$ cat config.mk
export PLATFORM = ihp-sg13g2
export DESIGN_NAME = clk_rst_gen_flat
export DESIGN_NICKNAME = d
export VERILOG_FILES = /design/src/rtl/clk_rst_gen_pkg.sv /design/src/rtl/clk_rst_gen_if.sv /design/src/rtl/clk_div_toggle.sv /design/src/rtl/clk_rst_gen.sv /design/src/flat_wrapper.sv
export SDC_FILE = /design/constraint.sdc
export NUM_CORES = 1
export LEC_CHECK = 0
export ABC_AREA = 1
export BUFFER_PORTS_ARGS = -buffer_cell sg13g2_buf_4
export CAP_MARGIN = 20
export CORE_AREA = 20 20 83 86
export DETAILED_ROUTE_END_ITERATION = 6
export DIE_AREA = 0 0 103 106
export SLEW_MARGIN = 0
export SYNTH_ARGS = -nofsm -noshare
export SYNTH_HDL_FRONTEND = slang
export SYNTH_HIERARCHICAL = 1
export SYNTH_SLANG_ARGS = --single-unit
$ cat constraint.sdc
create_clock -name clk -period 2 [get_ports clk]
set_input_delay 0.4 -clock clk [delete_from_list [all_inputs] [get_ports clk]]
set_output_delay 0.4 -clock clk [all_outputs]
set_load 0.005 [all_outputs]
$ cat src/rtl/clk_rst_gen_pkg.sv
// Shared types and constants for the clock/reset generator.
package clk_rst_gen_pkg;

   typedef enum logic [1:0] {
      S_RESET,
      S_HOLD,
      S_RUN
   } t_rst_state;

   localparam int C_CLK_HALF_PERIOD = 5;
   localparam int C_WAIT_RST        = 16;

   // Bits needed to hold the values 0..n.
   function automatic int f_cnt_width(input int n);
      return (n < 1) ? 1 : $clog2(n + 1);
   endfunction

endpackage

$ cat src/rtl/clk_rst_gen_if.sv
// Generated clock/reset bundle handed to the sequencer and the DUT.
interface clk_rst_gen_if;

   logic clk_tb;
   logic rst_n;
   logic clk_tb_rise;
   logic clk_tb_fall;
   logic rst_done;

   modport master (
      output clk_tb,
      output rst_n,
      output clk_tb_rise,
      output clk_tb_fall,
      output rst_done
   );

   modport slave (
      input clk_tb,
      input rst_n,
      input clk_tb_rise,
      input clk_tb_fall,
      input rst_done
   );

endinterface

$ cat src/rtl/clk_div_toggle.sv
// Half-period counter and toggle flop producing a 50%-duty divided clock
// with registered rise/fall strobes.
module clk_div_toggle
   import clk_rst_gen_pkg::*;
#(
   parameter int G_HALF = C_CLK_HALF_PERIOD
) (
   input  logic clk,
   input  logic rst,
   input  logic en,
   output logic clk_tb,
   output logic rise,
   output logic fall,
   output logic fall_evt
);

   localparam int              CW     = f_cnt_width(G_HALF);
   localparam logic [CW-1:0]   C_LAST = CW'(G_HALF - 1);

   logic [CW-1:0] cnt;
   logic          tc;

   assign tc       = en && (cnt == C_LAST);
   // High in the cycle whose edge will drop clk_tb, so the parent can act on
   // that same edge.
   assign fall_evt = tc && clk_tb;

   always_ff @(posedge clk) begin
      if (rst) begin
         cnt    <= '0;
         clk_tb <= 1'b0;
         rise   <= 1'b0;
         fall   <= 1'b0;
      end else begin
         rise <= 1'b0;
         fall <= 1'b0;
         if (tc) begin
            cnt    <= '0;
            clk_tb <= ~clk_tb;
            rise   <= ~clk_tb;
            fall   <= clk_tb;
         end else if (en) begin
            cnt <= cnt + 1'b1;
         end
      end
   end

endmodule

$ cat src/rtl/clk_rst_gen.sv
// Divided clock plus an active-low reset released on a clk_tb falling edge
// after a programmable number of clk_tb periods.
module clk_rst_gen
   import clk_rst_gen_pkg::*;
#(
   parameter int G_CLK_HALF_PERIOD = C_CLK_HALF_PERIOD,
   parameter int G_WAIT_RST        = C_WAIT_RST
) (
   input  logic            clk,
   input  logic            rst,
   clk_rst_gen_if.master   bus
);

   if (G_CLK_HALF_PERIOD < 1) begin : g_bad_half
      $error("clk_rst_gen: G_CLK_HALF_PERIOD must be >= 1");
   end
   if (G_WAIT_RST < 1) begin : g_bad_wait
      $error("clk_rst_gen: G_WAIT_RST must be >= 1");
   end

   localparam int            PW     = f_cnt_width(G_WAIT_RST);
   localparam logic [PW-1:0] C_WAIT = PW'(G_WAIT_RST);

   t_rst_state    state;
   logic [PW-1:0] period_cnt;
   logic [PW-1:0] period_nxt;
   logic          rst_n_q;
   logic          run;
   logic          fall_evt;
   logic          clk_tb;
   logic          rise;
   logic          fall;

   // The divider stays frozen during the first post-reset edge (S_RESET).
   assign run        = (state != S_RESET);
   assign period_nxt = (period_cnt == C_WAIT) ? period_cnt : period_cnt + 1'b1;

   clk_div_toggle #(
      .G_HALF   (G_CLK_HALF_PERIOD)
   ) u_div (
      .clk      (clk),
      .rst      (rst),
      .en       (run),
      .clk_tb   (clk_tb),
      .rise     (rise),
      .fall     (fall),
      .fall_evt (fall_evt)
   );

   always_ff @(posedge clk) begin
      if (rst) begin
         state      <= S_RESET;
         period_cnt <= '0;
         rst_n_q    <= 1'b0;
      end else begin
         case (state)
            S_RESET: state <= S_HOLD;
            S_HOLD: begin
               if (fall_evt) begin
                  period_cnt <= period_nxt;
                  if (period_nxt == C_WAIT) begin
                     rst_n_q <= 1'b1;
                     state   <= S_RUN;
                  end
               end
            end
            S_RUN: rst_n_q <= 1'b1;
            default: state <= S_RESET;
         endcase
      end
   end

   assign bus.clk_tb      = clk_tb;
   assign bus.clk_tb_rise = rise;
   assign bus.clk_tb_fall = fall;
   assign bus.rst_n       = rst_n_q;
   assign bus.rst_done    = rst_n_q;

endmodule

$ cat src/flat_wrapper.sv
// flat-port wrapper written by rule: the top's interface ports become plain ports
module clk_rst_gen_flat import clk_rst_gen_pkg::*;
#(
   parameter int G_CLK_HALF_PERIOD = C_CLK_HALF_PERIOD,
   parameter int G_WAIT_RST        = C_WAIT_RST
)
  (clk, rst, bus_clk_tb, bus_rst_n, bus_clk_tb_rise, bus_clk_tb_fall, bus_rst_done);
  clk_rst_gen_if bus_i ();
  input  logic clk;
  input  logic rst;
  output wire logic [$bits(bus_i.clk_tb)-1:0] bus_clk_tb;
  output wire logic [$bits(bus_i.rst_n)-1:0] bus_rst_n;
  output wire logic [$bits(bus_i.clk_tb_rise)-1:0] bus_clk_tb_rise;
  output wire logic [$bits(bus_i.clk_tb_fall)-1:0] bus_clk_tb_fall;
  output wire logic [$bits(bus_i.rst_done)-1:0] bus_rst_done;
  assign bus_clk_tb = bus_i.clk_tb;
  assign bus_rst_n = bus_i.rst_n;
  assign bus_clk_tb_rise = bus_i.clk_tb_rise;
  assign bus_clk_tb_fall = bus_i.clk_tb_fall;
  assign bus_rst_done = bus_i.rst_done;
  clk_rst_gen #(.G_CLK_HALF_PERIOD(G_CLK_HALF_PERIOD), .G_WAIT_RST(G_WAIT_RST)) u_core (.clk(clk), .rst(rst), .bus(bus_i));
endmodule
==> metrics list, run 1 <==
- Main combinational cell family by area after synthesis: simple AND/OR/NAND/NOR gates
* Clock tree root buffer cell: buf_2
- Distinct cell type count after synthesis: 18
- At the end of routability-driven placement, the weighted congestion stood at 0.469.
- In the post-synthesis netlist, the biggest area contributors are dfrbpq_1 52%, nand2_1 10%, nand2_2 5.0%, nor2_1 4.4%, inv_1 4.1%.
* Beginning of the critical path: u_core/state[1]
- Layout Area Growth over Synthesis: 15.3%
- Share of the yosys chip area belonging to registers: 0.521
- Sum Neg Setup Slack: 0 ns
* Core utilization of the finished layout: 0.402
- Post-place setup slack: between 0.6 and 0.7 ns
* Terminus of the critical flop-to-flop path: u_core/bus.rst_done
- Max-slew headroom: 0.941
- At the pin with the least slew margin, the transition time is 0.147 ns.
- The number of global-route vias before repair is 538.
- Measured in cells, the most critical reg-to-reg path has a length of 13.
* Row count: 16
- Clock buffer count from CTS: 3
* Horizontal die dimension: around 100 um
- For the finished layout, the period the worst path requires is 1.35 ns.
- The die covers around 0.011 mm^2.
- From bottom edge to top edge, the die measures roughly 110 um.
- The flow ran to the end, and the final reports show no timing, DRC or antenna violations.
- The pre-antenna-repair detailed-routing pass consisted of 2 iterations.
- The analysis attributes to cell leakage a power of 145 nW.
- In this run the critical register-to-register path is launched from u_core/state[1].
- After clock tree synthesis, the repair step resized 0 gates.
* Count of inserted antenna diode cells: 0
* Mapped Area: 0.00132 mm^2
- Aggregate routed wire length: roughly 1700 um
- WL per Instance: 15.2 um
* HP Class: reg -> reg
- Counting along the longest clock path gives a buffer depth of 2.
* Worst Path Required: 2.06 ns
- Across the placement rows, the number of tap cells is 0.
- 7 I/O pins were placed.
* Initial antenna violation count: 0
- Maximum level of the CTS H-tree: 1
- The first global-routing pass estimated 2940 um of wire.
- Remaining DRCs: 0
- Multiplexer fraction of the synthesized cell area: 0
- Synthesized-area fraction occupied by and/or/nand/nor cells: 0.326
- Area share of the largest cell type after synthesis: 0.521
- Once layout is done, the placed cells without fillers occupy 0.00152 mm^2.
- Number of slew-limit violations in the final report: 0
- Number of vias per cell: 4.95
- The detail route stage leaves a number of antenna-violating nets equal to 0.
- The largest total area in the synthesized netlist belongs to dfrbpq_1.
- In this run the power density over the cells is about 320 mW/mm^2.
- The initial utilization of the core area, before any placement, comes to 0.349.
- Count of input and output buffers: 6
* Worst-case register-to-register setup slack: 0.65 ns
- Critical Path AT: roughly 1.4 ns
- Of the cells placed in the final design, the portion with a size suffix greater than 1 is 0.189.
- Critical path class: reg -> reg
- Most numerous cell in the Yosys netlist: nand2_1
- TritonCTS clock tree: done
- After synthesis, the most frequently instantiated cells are 19 x nand2_1, 14 x dfrbpq_1, 10 x inv_1.
- Worst setup path endpoint: u_core/bus.rst_done
- After detailed placement, the total cell area comes to 0.00149 mm^2.
- Number of max-fanout violations in the final report: 0
* Core box area: 0.00377 mm^2
- Net count, final: 115
* Final setup fails: 0
- For this run, the top clock speed supported by timing is ~0.74 GHz.
- Fin worst setup slack: roughly 0.65 ns
- Hold timing on the final database bottoms out at a slack of 0.305 ns.
- Yosys printed 5 warnings.
- Fill cells in the final layout number 247.
- Setup repair after global routing left no endpoint under its margin.
- The routed layout has 550 vias.
- Hold Vio Cnt, Final: 0
- IR analysis of the VDD net gives a maximum drop of between 6 and 7 mV.
- Mean area per synthesized cell: 14.6 um^2
- Cell count after synthesis: 90
* Max cap viols: 0
* Final HPWL from detailed placement: 1370 um
- For this design, the sink count on the clock tree is 14.
* Fraction of synthesized cell area in xor and xnor cells: 0.0221
- Register bit count reported by yosys: 14
- The total overflow left after global routing is 0.
- Clock-pin slew was measured on the worst setup and hold paths at 0.07 ns.
- In the global route stage, overall resource usage came out at 0.0244.
- Type of element launching the critical path: flop
- FF/Latch Area: about 700 um^2
- The share of the synthesized area in compound gates (AO/OA/AOI/OAI) was 0.0621.
- Clock skew on the completed layout was measured at 0.000454 ns.
- Summing all multi-input logic gate instances after layout gives 539 um^2.
- Count of routing violations after the opening detailed-route iteration: 39
- Largest net degree at the start of global routing: 9
* Hold-fix buffers at CTS: 0
- Largest fanout on the critical path: 8
- For this run, the leading register cell type out of synthesis is dfrbpq_1.
- Insertion delay to the later sink of the worst-skew pair: 0.16 ns
- STA classifies the critical path endpoint as a flop.
* # Post-CTS Setup Buffers: 0
- In the finished design, the share of the clock period the worst path needs comes to 0.676.
==> state kept, by name, indices dropped and copies added, names as in the netlist <==
name	cells
u_core/u_div/cnt	3
u_core/u_div/clk_tb	1
u_core/u_div/rise	1
u_core/bus.rst_done	1
u_core/period_cnt	5
u_core/u_div/fall	1
u_core/state	2
==> critical path, stage by stage, from the launching register on <==
cell and delay, ns:
dfrbpq_1 0.23, inv_1 0.06, nand2_1 0.10, nand2_2 0.07, inv_2 0.04, nand3_1 0.12, inv_1 0.05, nand2_1 0.08
nor2_2 0.07, buf_1 0.17, nand3_1 0.11, nand2_1 0.05, nand2_2 0.05, nand2_1 0.03
==> cells by family after synthesis <==
logic type	after synthesis
other cells	2
buf+inv	13
flops	14
simple gates	50
xor+xnor	2
compound gates	9
==> where the power goes <==
part / total, mW / internal, mW / switching (mW)
clock: 0.0797 / 0.0301 / 0.0494
combinational: 0.0165 / 0.00591 / 0.0106
sequential: 0.383 / 0.380 / 0.00326
total: 0.479 / 0.416 / 0.0633
==> cell usage in the layout (no fill, tap or decap) <==
cell type / instances
o21ai_1: 4
nor2_1: 8
nand4_1: 1
nor4_1: 2
nand2_2: 6
nand3_1: 5
buf_1: 1
buf_4: 6
xnor2_1: 2
nand2_1: 19
buf_2: 3
inv_2: 2
a21oi_1: 5
nor2_2: 4
nor3_1: 1
nand2b_1: 3
inv_1: 10
dfrbpq_1: 14
nor2b_1: 1
tiehi: 14
==> worst min path at each step <==
stage,depth (start not counted),to,start,slack [ns]
global placement,1,u_core/u_div/rise,u_core/u_div/clk_tb,0.29
global route,1,u_core/u_div/rise,u_core/u_div/clk_tb,0.32
detailed placement,1,u_core/u_div/rise,u_core/u_div/clk_tb,0.28
finish,1,u_core/u_div/rise,u_core/u_div/clk_tb,0.31
floorplan,1,u_core/u_div/rise,u_core/u_div/clk_tb,0.27
CTS,1,u_core/u_div/rise,u_core/u_div/clk_tb,0.31
==> metal layers <==
layer / vias up / wire length, um / GRT usage
Metal5: - / 0 / 0
Metal3: 2 / 646 / 0.0339
Metal4: 0 / 5 / 0
Metal2: 227 / 1030 / 0.0690
Metal1: 321 / - / -
==> per-stage QoR <==
| step | power, mW | std cells |
|---|---|---|
| 2_1_floorplan | 0.403 | 102 |
| 3_3_place_gp | 0.407 | 108 |
| 3_5_place_dp | 0.407 | 108 |
| 4_1_cts | 0.484 | 111 |
| 5_1_grt | 0.495 | 111 |
| 6_report | 0.479 | 111 |
==> cell type report <==
cell class,instances,area share
Timing Repair Buffer,7,0.0622
Sequential cell,14,0.452
Inverter,12,0.0455
Tie cell,14,0.0670
Clock buffer,3,0.0179
Multi-Input combinational cell,61,0.355
(Power assumes the default switching activity.)
==> run 2, diff against run 1 <==
clock period = 1.3 ns   (was 2 ns; I/O delays follow)
==> run 2 against run 1 <==
Hold slack lost 0.082 ns. Sequential power is 54% higher. Final cell count grew 1.8%. Cell area up 0.96%. Non-clock buffer count grew 2. Critical path depth is 2 lower. Via count grew 2.7%. Flip-flop and latch count is the same. Power rose by 55%. Clock power up 63%. Combinational power rose by 58%. First-iteration DRC count decreased by 10%. Critical path type unchanged. Critical endpoint is now u_core/period_cnt[2]. Highest routed layer unchanged.
==> metrics list, run 2 (same netlist as run 1, synthesis figures left out) <==
- The sink count of the clock tree is 14 (unchanged).
- The count of nets left with antenna violations after detail routing is 0 (unchanged).
- Post-place setup slack: 0.167 ns (was 0.668 ns)
- The clock network fraction of design power came to 0.175 (was 0.166).
* Initial Util: 0.349 (unchanged)
- Clock skew after layout: 0.00232 ns (was 0.000454 ns)
- The overall power is 0.745 mW (was 0.479 mW).
* Ratio of cells with drive above 1 in the final layout: 0.186 (was 0.189)
- The CTS tree is done (unchanged).
- The largest driver fanout on the critical path was 5 (was 8).
- The startpoint class of the critical path is a flop (unchanged).
- Sequential share of power: 0.791 (was 0.799)
* FF/Latch Area: 686 um^2 (unchanged)
* Initial antenna violation count: 0 (unchanged)
* Number of vias per cell: 5.00 (was 4.95)
* Insertion delay to the later sink of the worst-skew pair: 0.17 ns (was 0.16 ns)
* Critical Path AT: 1.21 ns (was 1.41 ns)
- Remaining DRCs: 0 (unchanged)
- The number of global-route vias before repair is 580 (was 538).
* Peak supply drop: 2.07 mV (was 6.10 mV)
* Core box area: 0.00377 mm^2 (unchanged)
- WL per Instance: 15.6 um (was 15.2 um)
- Max-slew headroom: 0.945 (was 0.941)
* Share of the cycle needed by the critical path after routing: 0.886 (was 0.676)
- The post-DP HPWL came to 1380 um (was 1370 um).
- PwrDens: 486 mW/mm^2 (was 316 mW/mm^2)
- The number of filler instances in the final layout is 246 (was 247).
- Layout Area Growth over Synthesis: 16.4% (was 15.3%)
* Internal power: 0.640 mW (was 0.416 mW)
- The total of hold buffers inserted after clock tree synthesis was 0 (unchanged).
- Clock transition time at the flip-flop clock pins of the worst setup and hold paths: 0.08 ns (was 0.07 ns)
- Registers with the most flip-flops: u_core/period_cnt: 5 flops, u_core/u_div/cnt: 3 flops, u_core/state: 2 flops (unchanged)
* Final setup fails: 0 (unchanged)
* Net count, final: 117 (was 115)
- The internal reg-to-reg setup slack was 0.15 ns (was 0.65 ns).
* Boundary Pins: 7 (unchanged)
- The register with the most flip-flops is u_core/period_cnt (unchanged).
- Count of routing violations after the opening detailed-route iteration: 35 (was 39)
- The count of maximum capacitance violations came to 0 (unchanged).
* Run status: complete, no violations (unchanged)
- The y dimension of the die came to 106 um (unchanged).
- Post-route worst hold slack: 0.223 ns (was 0.305 ns)
- The total die area is 0.0109 mm^2 (unchanged).
- The global-route congestion overflow total came to 0 (unchanged).
- Maximum level of the CTS H-tree: 1 (unchanged)
- HP Class: in -> reg (was reg -> reg)
- Switching power share of the total: 0.141 (was 0.132)
* # Taps: 0 (unchanged)
- Worst setup path endpoint: u_core/period_cnt[2] (was u_core/bus.rst_done)
* Count of input and output buffers: 6 (unchanged)
- The pin count of the biggest net entering global routing was 8 (was 9).
- The max-fanout violation count was 0 (unchanged).
- Maximum operating frequency: 0.868 GHz (was 0.740 GHz)
* Worst reg2reg path depth: 11 (was 13)
* Horizontal die dimension: 103 um (unchanged)
- The weighted congestion reported at the end of routability-driven placement is 0.469 (about the same).
* Number of standard cells in the layout, taps in and fillers out: 113 (was 111)
- Overall via count from detail_route: 565 (was 550)
- The end of the worst register-to-register path is u_core/period_cnt[2] (was u_core/bus.rst_done).
* Reported leakage power: 144 nW (was 145 nW)
- First-pass iteration count of the detailed router: 4 (was 2)
- Switching power summed over all nets: 0.105 mW (was 0.0633 mW)
- Comb pwr share: 0.035 (was 0.034)
- Unrepaired setup endpoints after global routing: no (unchanged).
- Count of inserted antenna diode cells: 0 (unchanged)
* Number of slew-limit violations in the final report: 0 (unchanged)
- Cell count after placement: 110 (was 108)
- Aggregate routed wire length: 1760 um (was 1680 um)
- The launch point of the worst path is u_core/state[1] (unchanged).
- Multi-input logic area: 539 um^2 (unchanged)
* Beginning of the worst register-to-register path: u_core/state[1] (unchanged)
- Hold Vio Cnt, Final: 0 (unchanged)
* Clock buffer count from CTS: 3 (unchanged)
- The sum of negative setup slack came to 0 ns (unchanged).
* Measured slew at the worst slew-check pin: 0.137 ns (was 0.147 ns)
* Critical path class: reg -> reg (unchanged)
- Final critical delay including setup and external delays: 1.15 ns (was 1.35 ns)
- The flip-flop count of the largest register after layout is 5 (unchanged).
* Worst Path Required: 1.36 ns (was 2.06 ns)
- Leading cell types in the layout, fill and taps excluded: 19 x nand2_1, 14 x dfrbpq_1, 14 x tiehi (unchanged)
- The count of instances resized after the clock tree is built was 0 (unchanged).
- The maximum count of clock buffers along a single path came to 2 (unchanged).
* # Post-CTS Setup Buffers: 0 (unchanged)
- Clock tree root buffer cell: buf_2 (unchanged)
- The overall fraction of global-route tracks in use was 0.0259 (was 0.0244).
* Row count: 16 (unchanged)
- The worst path setup slack after routing was 0.148 ns (was 0.649 ns).
- Most common cell after layout, fill and taps aside: nand2_1 (unchanged)
- First-pass GRT wire length: 3130 um (was 2940 um)
- Crit end category: flop (unchanged)
==> run 2: cell count changes in the layout (fill, tap and decap cells not counted) <==
cell,change
buf_1,+2
==> run 2: worst max-delay path: stages, from the launching register on <==
cell,delay (ns)
dfrbpq_1,0.22
inv_1,0.05
nand2_1,0.06
nand2_2,0.05
inv_2,0.04
nand3_1,0.11
inv_1,0.06
nand2_1,0.08
nor2_2,0.09
buf_1,0.14
o21ai_1,0.08
a21oi_1,0.06
==> run 2: area by class of cell <==
cell class                      count  share of cell area
Tie cell                           14              0.0664
Inverter                           12              0.0450
Sequential cell                    14               0.448
Timing Repair Buffer                9              0.0711
Multi-Input combinational cell     61               0.352
Clock buffer                        3              0.0178
==> run 2: through the flow <==
stage | util | cell area (um^2)
after floorplan | - | 1400
after global placement | 0.399 | 1500
after detailed placement | 0.399 | 1500
after CTS | 0.406 | 1530
after global routing | 0.406 | 1530
final | 0.406 | 1530
==> run 2: worst min path at each step <==
stage                        startpoint  depth (start not counted)                    to
floorplan           u_core/u_div/clk_tb                          1     u_core/u_div/rise
global placement    u_core/u_div/clk_tb                          1     u_core/u_div/rise
detailed placement  u_core/u_div/clk_tb                          1     u_core/u_div/rise
CTS                                 rst                          2  u_core/period_cnt[0]
global route                        rst                          2     u_core/u_div/rise
finish                              rst                          2  u_core/period_cnt[0]
==> run 2: per-layer routing <==
metal,global-route usage,vias to the layer above,wire (um)
Metal1,-,322,-
Metal2,0.0703,237,1080
Metal3,0.0382,6,672
Metal4,0,0,9
Metal5,0,-,0
==> run 2: power groups by stage <==
stage | logic [mW] | registers (mW) | clock network (mW)
3_3_place_gp | 0.0254 | 0.602 | 0
6_report | 0.0260 | 0.589 | 0.130
5_1_grt | 0.0298 | 0.587 | 0.152
2_1_floorplan | 0.0190 | 0.601 | 0
3_5_place_dp | 0.0252 | 0.602 | 0
4_1_cts | 0.0255 | 0.588 | 0.138
